`config.mk`:
```
export PLATFORM = ihp-sg13g2
export DESIGN_NAME = gpio_pattern_sequencer
export DESIGN_NICKNAME = d
export VERILOG_FILES = /design/src/rtl/gpio_pattern_sequencer.sv
export SDC_FILE = /design/constraint.sdc
export NUM_CORES = 1
export LEC_CHECK = 0
export BUFFER_PORTS_ARGS = -buffer_cell sg13g2_buf_2
export CORE_MARGIN = 24
export CORE_UTILIZATION = 42
export DETAILED_ROUTE_END_ITERATION = 10
export MAX_ROUTING_LAYER = Metal4
export SLEW_MARGIN = 20
export SYNTH_ARGS = -nofsm -noshare
export SYNTH_HDL_FRONTEND = slang
export SYNTH_SLANG_ARGS = --single-unit
```
`constraint.sdc`:
```
create_clock -name clk -period 14.4 [get_ports clk]
set_input_delay 1.44 -clock clk [delete_from_list [all_inputs] [get_ports clk]]
set_output_delay 1.44 -clock clk [all_outputs]
set_load 0.01 [all_outputs]
```
`src/rtl/gpio_pattern_sequencer.sv`:
```
// Bus-programmed sequencer that plays a timed table of output values onto the
// 8-bit GPIO block by issuing output_en / output_val writes on its master port.
module gpio_pattern_sequencer #(
  parameter int STEPS  = 8,
  parameter int HOLD_W = 16
) (
  input  logic        clk,
  input  logic        rst,
  input  logic        s_ss,
  input  logic        s_ttype,
  input  logic [7:0]  s_addr,
  input  logic [31:0] s_wdata,
  output logic [31:0] s_rdata,
  output logic        s_bdone,
  output logic        m_ss,
  output logic        m_ttype,
  output logic [7:0]  m_addr,
  output logic [31:0] m_wdata,
  input  logic        m_bdone,
  output logic        busy,
  output logic        irq
);
  localparam int IW = (STEPS > 1) ? $clog2(STEPS) : 1;
  localparam int SW = HOLD_W + 8;
  localparam logic [4:0] LEN_MAX = 5'(STEPS);

  typedef enum logic [2:0] {S_IDLE, S_SET_OE, S_SET_VAL, S_HOLD, S_DONE} state_t;

  state_t            state_q, state_d;
  logic [3:0]        idx_q, idx_d;
  logic [HOLD_W-1:0] cnt_q, cnt_d;
  logic              stop_pend_q, stop_pend_d;
  logic [7:0]        m_addr_q, m_addr_d;
  logic [31:0]       m_wdata_q, m_wdata_d;
  logic              loop_q, done_q;
  logic [7:0]        oe_q;
  logic [4:0]        len_q;
  logic [SW-1:0]     step_q [STEPS];

  logic              wr, start, stop, set_done, step_hit, last_step;
  logic [5:0]        wa;
  logic [IW-1:0]     step_sel, cur_sel, nxt_sel;
  logic [4:0]        len_eff;
  logic [HOLD_W-1:0] cur_hold;
  logic              unused_bits;

  assign wa        = s_addr[7:2];
  assign wr        = s_ss & s_ttype;
  assign start     = wr && (wa == 6'd0) && s_wdata[0] && !s_wdata[1];
  assign stop      = wr && (wa == 6'd0) && s_wdata[1];
  assign step_hit  = (wa >= 6'd4) && (wa < 6'(4 + STEPS));
  assign step_sel  = IW'(wa - 6'd4);
  assign len_eff   = (len_q > LEN_MAX) ? LEN_MAX : len_q;
  assign cur_sel   = idx_q[IW-1:0];
  assign nxt_sel   = IW'(idx_q + 4'd1);
  assign cur_hold  = step_q[cur_sel][SW-1:8];
  assign last_step = ({1'b0, idx_q} == (len_eff - 5'd1));
  assign unused_bits = ^{s_wdata, s_addr};

  assign busy    = (state_q != S_IDLE);
  assign irq     = done_q;
  assign m_ss    = (state_q == S_SET_OE) || (state_q == S_SET_VAL);
  assign m_ttype = 1'b1;
  assign m_addr  = m_addr_q;
  assign m_wdata = m_wdata_q;
  assign s_bdone = 1'b1;

  always_comb begin
    s_rdata = '0;
    case (wa)
      6'd0: s_rdata = {29'b0, loop_q, 2'b00};
      6'd1: s_rdata = {24'b0, idx_q, 2'b00, done_q, busy};
      6'd2: s_rdata = {24'b0, oe_q};
      6'd3: s_rdata = {27'b0, len_q};
      default: if (step_hit) s_rdata = 32'(step_q[step_sel]);
    endcase
  end

  always_comb begin
    state_d     = state_q;
    idx_d       = idx_q;
    cnt_d       = cnt_q;
    stop_pend_d = stop_pend_q;
    m_addr_d    = m_addr_q;
    m_wdata_d   = m_wdata_q;
    set_done    = 1'b0;
    case (state_q)
      S_IDLE: begin
        stop_pend_d = 1'b0;
        if (start) begin
          if (len_eff == 5'd0) begin
            set_done = 1'b1;
          end else begin
            state_d   = S_SET_OE;
            idx_d     = '0;
            m_addr_d  = 8'h08;
            m_wdata_d = {24'b0, oe_q};
          end
        end
      end
      S_SET_OE, S_SET_VAL: begin
        // A STOP during a bus transfer is remembered until the slave completes it.
        if (m_bdone) begin
          if (stop || stop_pend_q) begin
            state_d = S_IDLE;
          end else if (state_q == S_SET_OE) begin
            state_d   = S_SET_VAL;
            m_addr_d  = 8'h0C;
            m_wdata_d = {24'b0, step_q[cur_sel][7:0]};
          end else begin
            state_d = S_HOLD;
            cnt_d   = (cur_hold == '0) ? HOLD_W'(1) : cur_hold;
          end
        end else if (stop) begin
          stop_pend_d = 1'b1;
        end
      end
      S_HOLD: begin
        if (stop) begin
          state_d = S_IDLE;
        end else if (cnt_q == HOLD_W'(1)) begin
          if (!last_step) begin
            idx_d     = idx_q + 4'd1;
            state_d   = S_SET_VAL;
            m_addr_d  = 8'h0C;
            m_wdata_d = {24'b0, step_q[nxt_sel][7:0]};
          end else if (loop_q) begin
            idx_d     = '0;
            state_d   = S_SET_VAL;
            m_addr_d  = 8'h0C;
            m_wdata_d = {24'b0, step_q[0][7:0]};
          end else begin
            state_d = S_DONE;
          end
        end else begin
          cnt_d = cnt_q - HOLD_W'(1);
        end
      end
      S_DONE: begin
        set_done = 1'b1;
        state_d  = S_IDLE;
      end
      default: state_d = S_IDLE;
    endcase
  end

  always_ff @(posedge clk or posedge rst) begin
    if (rst) begin
      state_q     <= S_IDLE;
      idx_q       <= '0;
      cnt_q       <= '0;
      stop_pend_q <= 1'b0;
      m_addr_q    <= '0;
      m_wdata_q   <= '0;
      loop_q      <= 1'b0;
      done_q      <= 1'b0;
      oe_q        <= '0;
      len_q       <= '0;
      for (int i = 0; i < STEPS; i++) step_q[i] <= '0;
    end else begin
      state_q     <= state_d;
      idx_q       <= idx_d;
      cnt_q       <= cnt_d;
      stop_pend_q <= stop_pend_d;
      m_addr_q    <= m_addr_d;
      m_wdata_q   <= m_wdata_d;
      if (wr) begin
        case (wa)
          6'd0: loop_q <= s_wdata[2];
          6'd2: if (!busy) oe_q <= s_wdata[7:0];
          6'd3: if (!busy) len_q <= s_wdata[4:0];
          default: if (step_hit) step_q[step_sel] <= s_wdata[SW-1:0];
        endcase
      end
      if (set_done) done_q <= 1'b1;
      else if (wr && (wa == 6'd1) && s_wdata[1]) done_q <= 1'b0;
    end
  end
endmodule

```
Word-level counts from Yosys, hierarchy flattened
Index checks and enable logic that the tools add are counted.

Register bits: 271. Input port bits: 45. Output and inout port bits: 77. Logic and storage cells: 156.

Add/subtract/negate cells: 4. $lt $le $gt $ge: 7. Equal/unequal tests: 22. Mux-type cells: 67. Bitwise gates (word level): 6. Reductions and logical operators: 32.

Operator list (number): $mux W32 (9); $bmux W24 S3 (3); $bwmux W192 (1); $mux W24 (6); $mux W16 (6); $pmux W24 S4 (1); $pmux W32 S3 (1); $mux W8 (11); $demux W24 S3 (1); $pmux W16 S2 (1); $mux W4 (6); $pmux W8 S3 (1); $ne A2 B2 Y1 const B (11); $mux W3 (7); $eq A16 B1 Y1 const B (1); $logic_not A16 Y1 (1); $sub A16 B1 Y16 const B (1); $eq A6 B2 Y1 const B (2); $ge A4 B4 Y1 const B (3); $not A3 Y4 (3); $reduce_and A3 Y1 (4); $reduce_and A6 Y1 (2); $pmux W3 S3 (1); $reduce_and A9 Y1 (1); other kinds (32) (54).

Depth between registers and ports, before layout
Gate-level depths: netlist of the first run.

Word-level depth: 10. Mapped depth: 12. Depth with buffers taken out: 7.

Worst setup path after synthesis of the first run
Ideal clock, no wire load.

Path kind: input port to output port. From: input port s_addr[3]. To: output port s_rdata[5]. Data arrival time: 2347 ps. Setup slack: 10613 ps. Cell stages on the path: 8. Buffers on the path: 3. Path through: buf_2 buf_2 nor3_1 buf_1 a22oi_1 nand4_1 nand2_1 o21ai_1.

Word-level cells in the longest chain between the ends: 7.

RTL lines: start: declaration (line 11) `input logic [7:0] s_addr,`; $sub A3 B3 Y3 (line 52) `assign step_sel = IW'(wa - 6'd4);`; $not A3 Y4 (not written as such) (line 75) `default: if (step_hit) s_rdata = 32'(step_q[step_sel]);`; $bmux W24 S3 (line 75); $mux W24 (not written as such) (2 in a row) (line 75); $mux W24 (line 75); $pmux W24 S4 * (line 70) `case (wa)`; end: declaration (line 13) `output logic [31:0] s_rdata,`.

Every way passes the cells marked *; elsewhere a longest branch is shown, timed or not. The select of a mux whose other input is x is not followed.

Final worst setup path of the first run
From: input port s_addr[3]. To: output port s_rdata[16].

Same word-level chain as after synthesis.

==> results of run 1 <==
-- stage by stage --
step                cells  total power, mW  util (%)
detailed placement   1346             1.60      43.9
global placement     1346             1.59      43.9
floorplan            1300             1.48         -
CTS                  1389             2.17      46.8
finish               1389             2.18      46.8
global route         1389             2.25      46.8
-- cell usage after synthesis, drive strengths merged, types with 10 or more instances --
cell type    n
a21o        10
a21oi       22
a221oi      16
a22oi      124
and2        37
buf        176
dfrbpq     241
inv         31
mux2       251
mux4        45
nand2       49
nand2b      29
nand3       22
nand3b      12
nand4       29
nor2        37
nor2b       14
nor3        24
o21ai       64
-- sequential cells by signal (all words and copies together) (netlist names), 2 cells and up --
register,count
oe_q,8
state_q,3
cnt_q,16
m_wdata,8
idx_q,4
step_q,192
m_addr,2
len_q,5
-- power groups by stage --
stage               combinational [mW]  clock, mW  sequential (mW)
finish                           0.518      0.582             1.08
global route                     0.561      0.606             1.09
CTS                              0.513      0.581             1.08
global placement                 0.504          0             1.08
detailed placement               0.511          0             1.09
floorplan                        0.399          0             1.08
-- layout make-up --
class,instances,share of cell area [%]
sequential,241,43.6
multi-input combinational,812,41.9
timing repair buffer,222,6.42
clock buffer,42,6.31
tie,40,1.07
inverter,31,0.636
clock inverter,1,0.0201
-- layout by cell type, fill, tap and decap left out, drive strengths merged, types with 10 or more instances in the layout --
| cell | synthesis | layout |
|---|---|---|
| nand2 | 49 | 49 |
| a21o | 10 | 10 |
| nor2b | 14 | 14 |
| a221oi | 16 | 16 |
| nor2 | 37 | 37 |
| tielo | 1 | 38 |
| nand3b | 12 | 12 |
| mux2 | 251 | 251 |
| nor3 | 24 | 24 |
| o21ai | 64 | 64 |
| inv | 31 | 32 |
| buf | 176 | 264 |
| nand2b | 29 | 29 |
| mux4 | 45 | 45 |
| and2 | 37 | 37 |
| dfrbpq | 241 | 241 |
| nand3 | 22 | 22 |
| nand4 | 29 | 29 |
| a22oi | 124 | 124 |
| a21oi | 22 | 22 |
-- how the worst max path moves through the flow --
stage | to | startpoint | slack (ps)
floorplan | cnt_q[0] | rst | 8680
global placement | s_rdata[13] | s_addr[3] | 9620
detailed placement | s_rdata[22] | s_addr[3] | 9610
CTS | s_rdata[22] | s_addr[3] | 9590
global route | s_rdata[22] | s_addr[3] | 9440
finish | s_rdata[16] | s_addr[3] | 9530
-- routing by layer --
layer / global-route usage, % / wire length (µm)
Metal4: 0.0808 / 2020
Metal5: - / 0
Metal2: 20.3 / 27700
Metal3: 15.3 / 28300
-- cells by family after synthesis --
family,after synthesis,synth area share (%)
buffers and inverters,207,6.55
AOI/OAI and AO/OA,236,10.0
xor gates and xnor gates,3,0.176
and+or+nand+nor,277,10.3
DFF,241,47.6
other,2,0.0585
muxes,296,25.3
==> run metrics, run 1 <==
status=finished, final reports clean; WP data required=12960 ps; Worst R2R End=cnt_q[0]; CTS tree=built; Leak Pwr=2080 nW; top-area cell type share of the netlist area=47.6%; first drt pass iteration count=5; multi-input logic area=11400 µm²; Seq pwr share=49.5%; Ys Warns=1; Setup CP Type=primary input to output pin; number of fill cells=3288; grt total ovfl=0; first-pass GRT wire length=85900 µm; Power per Cell Area=80.5 nW/µm²; Synth area leaders=dfrbpq_1 48%, mux2_1 18%, mux4_1 6.9%; worst flop-to-flop path startpoint=idx_q[1]; CTS H-tree lvls=3; vias=10500; Post-CTS Setup Bufs=0; slew margin rel.=71.8%; PortBufs=71; clock share of power=26.7%; number of global-route vias before repair=10900; flops & latches, synth=241; crit end category=output pin; DRC viols=0; Max-Cap Viols=0; cells on worst reg2reg path=10; clock sink count=241; CP top delay family=buffers and inverters; die width=291 µm; Total GRT Usage=12.2%; Worst Path Buf+Inv=6; largest net degree at the start of global routing=9; Core ar.=57800 µm²; hold slack=283 ps; Final Cycle Share=33.8%; sequential share of the synthesized area=47.6%; CTS Buffer Depth=3; setup skew after layout=7.34 ps; CP arrival=3430 ps; final setup violating endpoints=0; CP max stage delay=310 ps; row cnt=63; cell count after synthesis=1262; hold path start=m_addr[3]; Hold Path Cell Cnt=1; initial antenna violation count=0; Worst-path clk slew=20 ps; cell chosen for the clock root=buf_8; die area=84700 µm²; fin nets=1433; DRT iter0 DRCs=726; switching pwr=0.519 mW; CP max stage cell=buf_1; count of different cell masters after synthesis=39; mean number of vias per cell=7.59; Worst Setup Slack, final=9530 ps; IO Count=122; max-fanout violation count=0; Detail Route Antenna Nets=0; Hold Path Class=register to register; Setup TNS Final=0 ps; DRT Wirelength=58000 µm; Tightest Pin Transition=706 ps; Internal Power=1.66 mW; clock latency on the worst-skew pair=300 ps; Sw Share=23.8%; Routed WL per cell=41.8 µm; min Tclk post-route=4870 ps; final instance area=27100 µm²; share of total power in combinational logic=23.8%; # Taps=0; Ant. Diodes=0; dpl ws=9610 ps; Max FO, Critical Path=8; GP Congestion=0.661; syn_area_per_cell=19.7 µm²; CTS hold repair buffers=0; r2r setup slk=11930 ps; initial core utilization=42.9%; cell repeated most along the worst path=buf_1; unrepaired setup endpoints after global routing=no; Final Hold Fails=0; FMAX=0.205 GHz; share of cells above drive strength 1=8.93%; Placement Cell Area=25400 µm²; CTS buffer count=40; Die H=291 µm; VDD IR max=0.00125 V; Synth area leader=dfrbpq_1; ordered list of cells on the worst path=buf_2 > buf_1 > buf_1 > and2_1 > and2_1 > buf_1 > buf_1 > a22oi_1 > nand4_1 > and2_1 > buf_2; post-CTS sizing=0; Seq. cell area=11800 µm²; WHS Endpoint=m_addr[3]; Post-DP HPWL=43300 µm; critical path depth=11; Primary FF master, synth=dfrbpq_1; Startpoint Class=primary input; max-slew violation count=0; synthesized area=24800 µm²; area growth from synthesis to layout=9.18%
(Power assumes the default switching activity.)
==> run 2, diff against run 1 <==
--- a/config.mk
+++ b/config.mk
@@ -5,6 +5,7 @@
 export SDC_FILE = /design/constraint.sdc
 export NUM_CORES = 1
 export LEC_CHECK = 0
+export ABC_AREA = 1
 export BUFFER_PORTS_ARGS = -buffer_cell sg13g2_buf_2
 export CORE_MARGIN = 24
 export CORE_UTILIZATION = 42
==> constraint.sdc (replaced) <==
create_clock -name clk -period 4.3 [get_ports clk]
set_input_delay 0.43 -clock clk [delete_from_list [all_inputs] [get_ports clk]]
set_output_delay 0.43 -clock clk [all_outputs]
set_load 0.01 [all_outputs]
==> run 2 against run 1 <==
Utilization rose by 0.26 points. Sequential power rose to 3.3 times the previous value. Cell count rose by 36%. Sequential share of layout area rose by 0.10 points. Worst setup slack got worse by 8000 ps. Combinational power rose to 3.1 times the previous value. Synthesized cell count rose by 34%. Die area fell by 1.1%. Critical endpoint is now s_rdata[10]. Largest power group unchanged.
==> run metrics, run 2 <==
Ys Warns=1; simple-gate share of the synthesized area=22.6%; DRC viols=0; WP data required=3870 ps; max FFs per register=192; switching pwr=1.94 mW; IO Count=122; PortBufs=71; GP Congestion=0.625; CTS buffer count=40; share of total power in combinational logic=22.4%; area growth from synthesis to layout=10.4%; cell count after synthesis=1689; Post-CTS Setup Bufs=0; CP arrival=2340 ps; Tightest Pin Transition=768 ps; initial core utilization=42.7%; status=finished, final reports clean; Total GRT Usage=13.1%; CP top delay family=buffers and inverters; count of different cell masters after synthesis=33; synthesized area=24500 µm²; Max-Cap Viols=0; final setup violating endpoints=0; largest family of logic cells by synthesized area=simple AND/OR/NAND/NOR gates; mean number of vias per cell=6.98; clock latency on the worst-skew pair=300 ps; CTS tree=built; Post-DP HPWL=47700 µm; top-count cell post-synth=nand2_1; XOR/XNOR Fraction of Synth Area=0.237%; share of cells above drive strength 1=8.65%; max-slew violation count=0; Max FO, Critical Path=8; Worst-path clk slew=20 ps; Synth area leaders=dfrbpq_1 48%, nand2_1 12%, o21ai_1 9.6%; hold slack=278 ps; clock share of power=27.2%; largest net degree at the start of global routing=9; crit end category=output pin; Core ar.=57400 µm²; die width=289 µm; Final Cycle Share=64.3%; fin nets=1928; slew margin rel.=69.4%; Detail Route Antenna Nets=0; clock sink count=241; die area=83800 µm²; mux share of post-synthesis cell area=0.0741%; Worst Path Buf+Inv=6; first drt pass iteration count=5; CP max stage cell=buf_1; cell repeated most along the worst path=buf_1; flops & latches, synth=241; number of global-route vias before repair=12900; DRT iter0 DRCs=1065; FMAX=0.362 GHz; Power per Cell Area=265 nW/µm²; max-fanout violation count=0; # Taps=0; CP max stage delay=290 ps; cell chosen for the clock root=buf_8; first-pass GRT wire length=93200 µm; DRT Wirelength=62200 µm; Internal Power=5.21 mW; Synth area leader=dfrbpq_1; Leak Pwr=2030 nW; post-layout util=47.1%; unrepaired setup endpoints after global routing=no; Sw Share=27.1%; Overall Power=7.15 mW; Routed WL per cell=33.0 µm; grt total ovfl=0; vias=13200; Final Hold Fails=0; setup skew after layout=8.22 ps; Setup TNS Final=0 ps; Die H=289 µm; Synth top cells by count=389 x nand2_1, 259 x o21ai_1, 241 x dfrbpq_1; Setup CP Type=primary input to output pin; commonest non-fill, non-tap cell in the layout=nand2_1; Regs by FF count=step_q: 192 flops, cnt_q: 16 flops; VDD IR max=0.00576 V; Primary FF master, synth=dfrbpq_1; Biggest register=step_q; CTS hold repair buffers=0; sequential share of the synthesized area=48.2%; Seq pwr share=50.5%; min Tclk post-route=2770 ps; Startpoint Class=primary input; Hold Path Class=register to register; Compound-Gate Fraction of Synth Area=20.4%; CTS Buffer Depth=3; top-area cell type share of the netlist area=48.2%; ordered list of cells on the worst path=buf_2 > nor2_2 > nand2_1 > inv_1 > buf_1 > buf_1 > buf_1 > a22oi_1 > and2_1 > a21oi_1 > buf_2; row cnt=63; Ant. Diodes=0; post-CTS sizing=0; CTS H-tree lvls=3; initial antenna violation count=0; commonest non-fill, non-tap cells in the layout=389 x nand2_1, 259 x o21ai_1, 241 x dfrbpq_1, 194 x buf_1, 143 x a22oi_1; syn_area_per_cell=14.5 µm²
## run 2: cell types whose count changed after synthesis, sizes merged, moves of 45 or more
cell / change
mux2: -250
mux4: -45
o21ai: +195
nand2: +363
inv: +66
a21oi: +67
## run 2: worst paths after layout
kind                            slack [ps]  cells past startpoint     endpoint      start
worst max-delay path                  1530                     11  s_rdata[10]  s_addr[4]
min in group asynchronous              590                      3   step_q[53]        rst
worst min-delay path                   280                      1    m_addr[3]  m_addr[3]
worst max register to register        2180                     15     cnt_q[0]   idx_q[1]
worst min register to register         280                      1    m_addr[3]  m_addr[3]
max in group asynchronous             2670                      7   step_q[86]        rst
## run 2: stage by stage
step                      worst slack (ps)  std cells  cell area [µm²]
after floorplan                       1600       1727            24800
after global placement                1600       1841            25300
after global routing                  1420       1884            27000
after detailed placement              1590       1841            25300
after CTS                             1570       1884            27000
final                                 1530       1884            27000
## run 2: layer usage
metal / GRT usage (%) / wire, µm
Metal4: 0.692 / 4220
Metal2: 22.4 / 29100
Metal5: - / 0
Metal3: 15.5 / 28800
## run 2: area by class of cell
type	instances	area, µm²
fillers	3440	30400
flip-flops and latches	241	11800
multi-input cells	1197	10600
repair buffers	266	2060
clock buffers	42	1710
inverters	97	553
tie cells	40	290
clock inverters	1	5.44
## run 2: logic make-up (layout without fill, tap and decap cells)
logic type | after synthesis | count (layout)
buf+inv | 249 | 406
mux | 1 | 1
flops | 241 | 241
xor+xnor | 4 | 4
compound gates | 509 | 509
other cells | 2 | 40
simple gates | 683 | 683
## run 2: power by group through the flow
stage	Sequential [mW]	Combinational [mW]	Clock, mW
detailed placement	3.63	1.56	0
global route	3.63	1.77	2.03
global placement	3.63	1.53	0
finish	3.61	1.60	1.94
floorplan	3.59	1.14	0
CTS	3.61	1.56	1.95
## run 2: worst reg2reg max path, stage by stage (launching register included)
cell and delay (ps):
dfrbpq_1 290, inv_1 110, nor2_1 360, buf_1 300
buf_1 200, nand2_1 70, nand3_1 50, nor3_1 40
nor2_1 240, nor2_1 90, nand2_1 60, nor2_1 40
nand2_1 40, nand2_1 50, nand2_1 40, nand2_1 40
==> run 3, diff against run 2 <==
==> constraint.sdc (replaced) <==
create_clock -name clk -period 2.25 [get_ports clk]
set_input_delay 0.225 -clock clk [delete_from_list [all_inputs] [get_ports clk]]
set_output_delay 0.225 -clock clk [all_outputs]
set_load 0.01 [all_outputs]
==> run 3 against run 2 <==
Non-clock buffer count up 32. Global-route usage up 0.11 points. Worst setup slack lost 1200 ps. Sequential share of layout area fell by 0.64 points. Clock skew increased by 0.83 ps. Clock power is 92% higher. Clock-buffer cell count stayed put. Combinational power grew 97%. First-iteration DRC count up 5.3%. Critical endpoint is now s_rdata[13]. Largest power group unchanged. Highest routed layer unchanged.
==> run metrics, run 3 (synthesis gave the netlist of run 2 again) <==
largest net degree at the start of global routing=9; clock sink count=241; commonest non-fill, non-tap cells in the layout=389 x nand2_1, 259 x o21ai_1, 241 x dfrbpq_1, 191 x buf_1, 143 x a22oi_1; slew margin rel.=82.0%; Max FO, Critical Path=8; DRT Wirelength=63200 µm; Leak Pwr=2000 nW; Tightest Pin Transition=451 ps; CP max stage delay=300 ps; final setup violating endpoints=0; min Tclk post-route=1950 ps; Routed WL per cell=33.0 µm; number of fill cells=3444; share of cells above drive strength 1=10.3%; max-slew violation count=0; Regs by FF count=step_q: 192 flops, cnt_q: 16 flops; commonest non-fill, non-tap cell in the layout=nand2_1; die area=83800 µm²; CTS H-tree lvls=3; Max-Cap Viols=0; status=finished, final reports clean; first drt pass iteration count=5; fin nets=1960; PortBufs=71; unrepaired setup endpoints after global routing=no; crit path launch=s_addr[4]; Worst-path clk slew=20 ps; ordered list of cells on the worst path=buf_2 > nor2_2 > nand2_1 > inv_1 > buf_2 > buf_2 > a22oi_1 > and2_1 > a21oi_1 > buf_2; FMAX=0.514 GHz; cell chosen for the clock root=buf_8; max-fanout violation count=0; Biggest register=step_q; vias=13200; die width=289 µm; max FFs per register=192; r2r setup slk=310 ps; CTS buffer count=40; Worst R2R End=m_wdata[3]; clock latency on the worst-skew pair=300 ps; Worst Setup EP=s_rdata[13]; CP arrival=1720 ps; cell repeated most along the worst path=buf_2; Post-DP HPWL=48600 µm; Placement Cell Area=25700 µm²; crit end category=output pin; area growth from synthesis to layout=12.0%; CP max stage cell=inv_1; setup skew after layout=9.05 ps; Startpoint Class=primary input; Total GRT Usage=13.2%; VDD IR max=0.00974 V; Core ar.=57400 µm²; Setup TNS Final=0 ps; DRC viols=0; Overall Power=13.8 mW; post-CTS sizing=0; mean number of vias per cell=6.88; Setup CP Type=primary input to output pin; cells on worst reg2reg path=13; post-layout util=47.8%; Final Cycle Share=86.5%; Detail Route Antenna Nets=0; DRT iter0 DRCs=1121; CTS tree=built; CTS Buffer Depth=3; critical path depth=10; Power per Cell Area=502 nW/µm²; Post-CTS Setup Bufs=0; GP Congestion=0.626; final instance area=27400 µm²; grt total ovfl=0; Ant. Diodes=0; first-pass GRT wire length=93800 µm; worst flop-to-flop path startpoint=idx_q[1]; hold slack=108 ps; initial antenna violation count=0; initial core utilization=42.7%; WP data required=2030 ps; Die H=289 µm; Final Hold Fails=0; # Taps=0; row cnt=63; IO Count=122; number of global-route vias before repair=12800; CP top delay family=buffers and inverters; Hold Path Class=primary input to register; Worst Path Buf+Inv=5; CTS hold repair buffers=0
-- run 3: cell types whose count changed in the layout (fill, tap and decap cells not counted), sizes merged --
cell  previous run  this run
buf            308       340
-- run 3: where the power goes --
group | total (mW) | internal [mW] | switching [mW]
Sequential | 6.90 | 6.58 | 0.321
Clock | 3.72 | 2.42 | 1.30
Combinational | 3.15 | 1.01 | 2.14
Total | 13.8 | 10.0 | 3.76
-- run 3: layout make-up --
type | count | area [µm²] | share of cell area [%]
inverter | 97 | 557 | 2.03
multi-input combinational | 1197 | 10600 | 38.6
timing repair buffer | 298 | 2460 | 8.96
clock inverter | 1 | 5.44 | 0.0199
clock buffer | 42 | 1710 | 6.23
tie | 40 | 290 | 1.06
sequential | 241 | 11800 | 43.1
-- run 3: per-layer routing --
metal,wire (µm),vias up,global-route usage (%),part of all wire (%)
Metal1,-,6347,-,-
Metal2,29900,6236,22.6,47
Metal3,29400,590,15.9,46
Metal4,3940,0,0.458,6.2
Metal5,0,-,-,0
-- run 3: worst register-to-register path, delay by kind of cell (launching register included) --
kind,cells,stage delay [ps]
buffers and inverters,4,650
AOI/OAI and AO/OA,3,250
and+or+nand+nor,6,620
DFF,1,310
-- run 3: per-stage QoR --
step	instances	setup slack, ps
after floorplan	1727	756
after global placement	1873	350
after detailed placement	1873	314
after CTS	1916	326
after global routing	1916	194
final	1916	305
-- run 3: worst min-delay path by stage --
stage | start | endpoint | depth (start not counted)
after global routing | s_wdata[2] | loop_q | 3
after CTS | s_wdata[2] | loop_q | 3
after global placement | m_addr[3] | m_addr[3] | 1
after floorplan | cnt_q[15] | cnt_q[15] | 2
after detailed placement | m_addr[3] | m_addr[3] | 1
final | s_wdata[2] | loop_q | 3
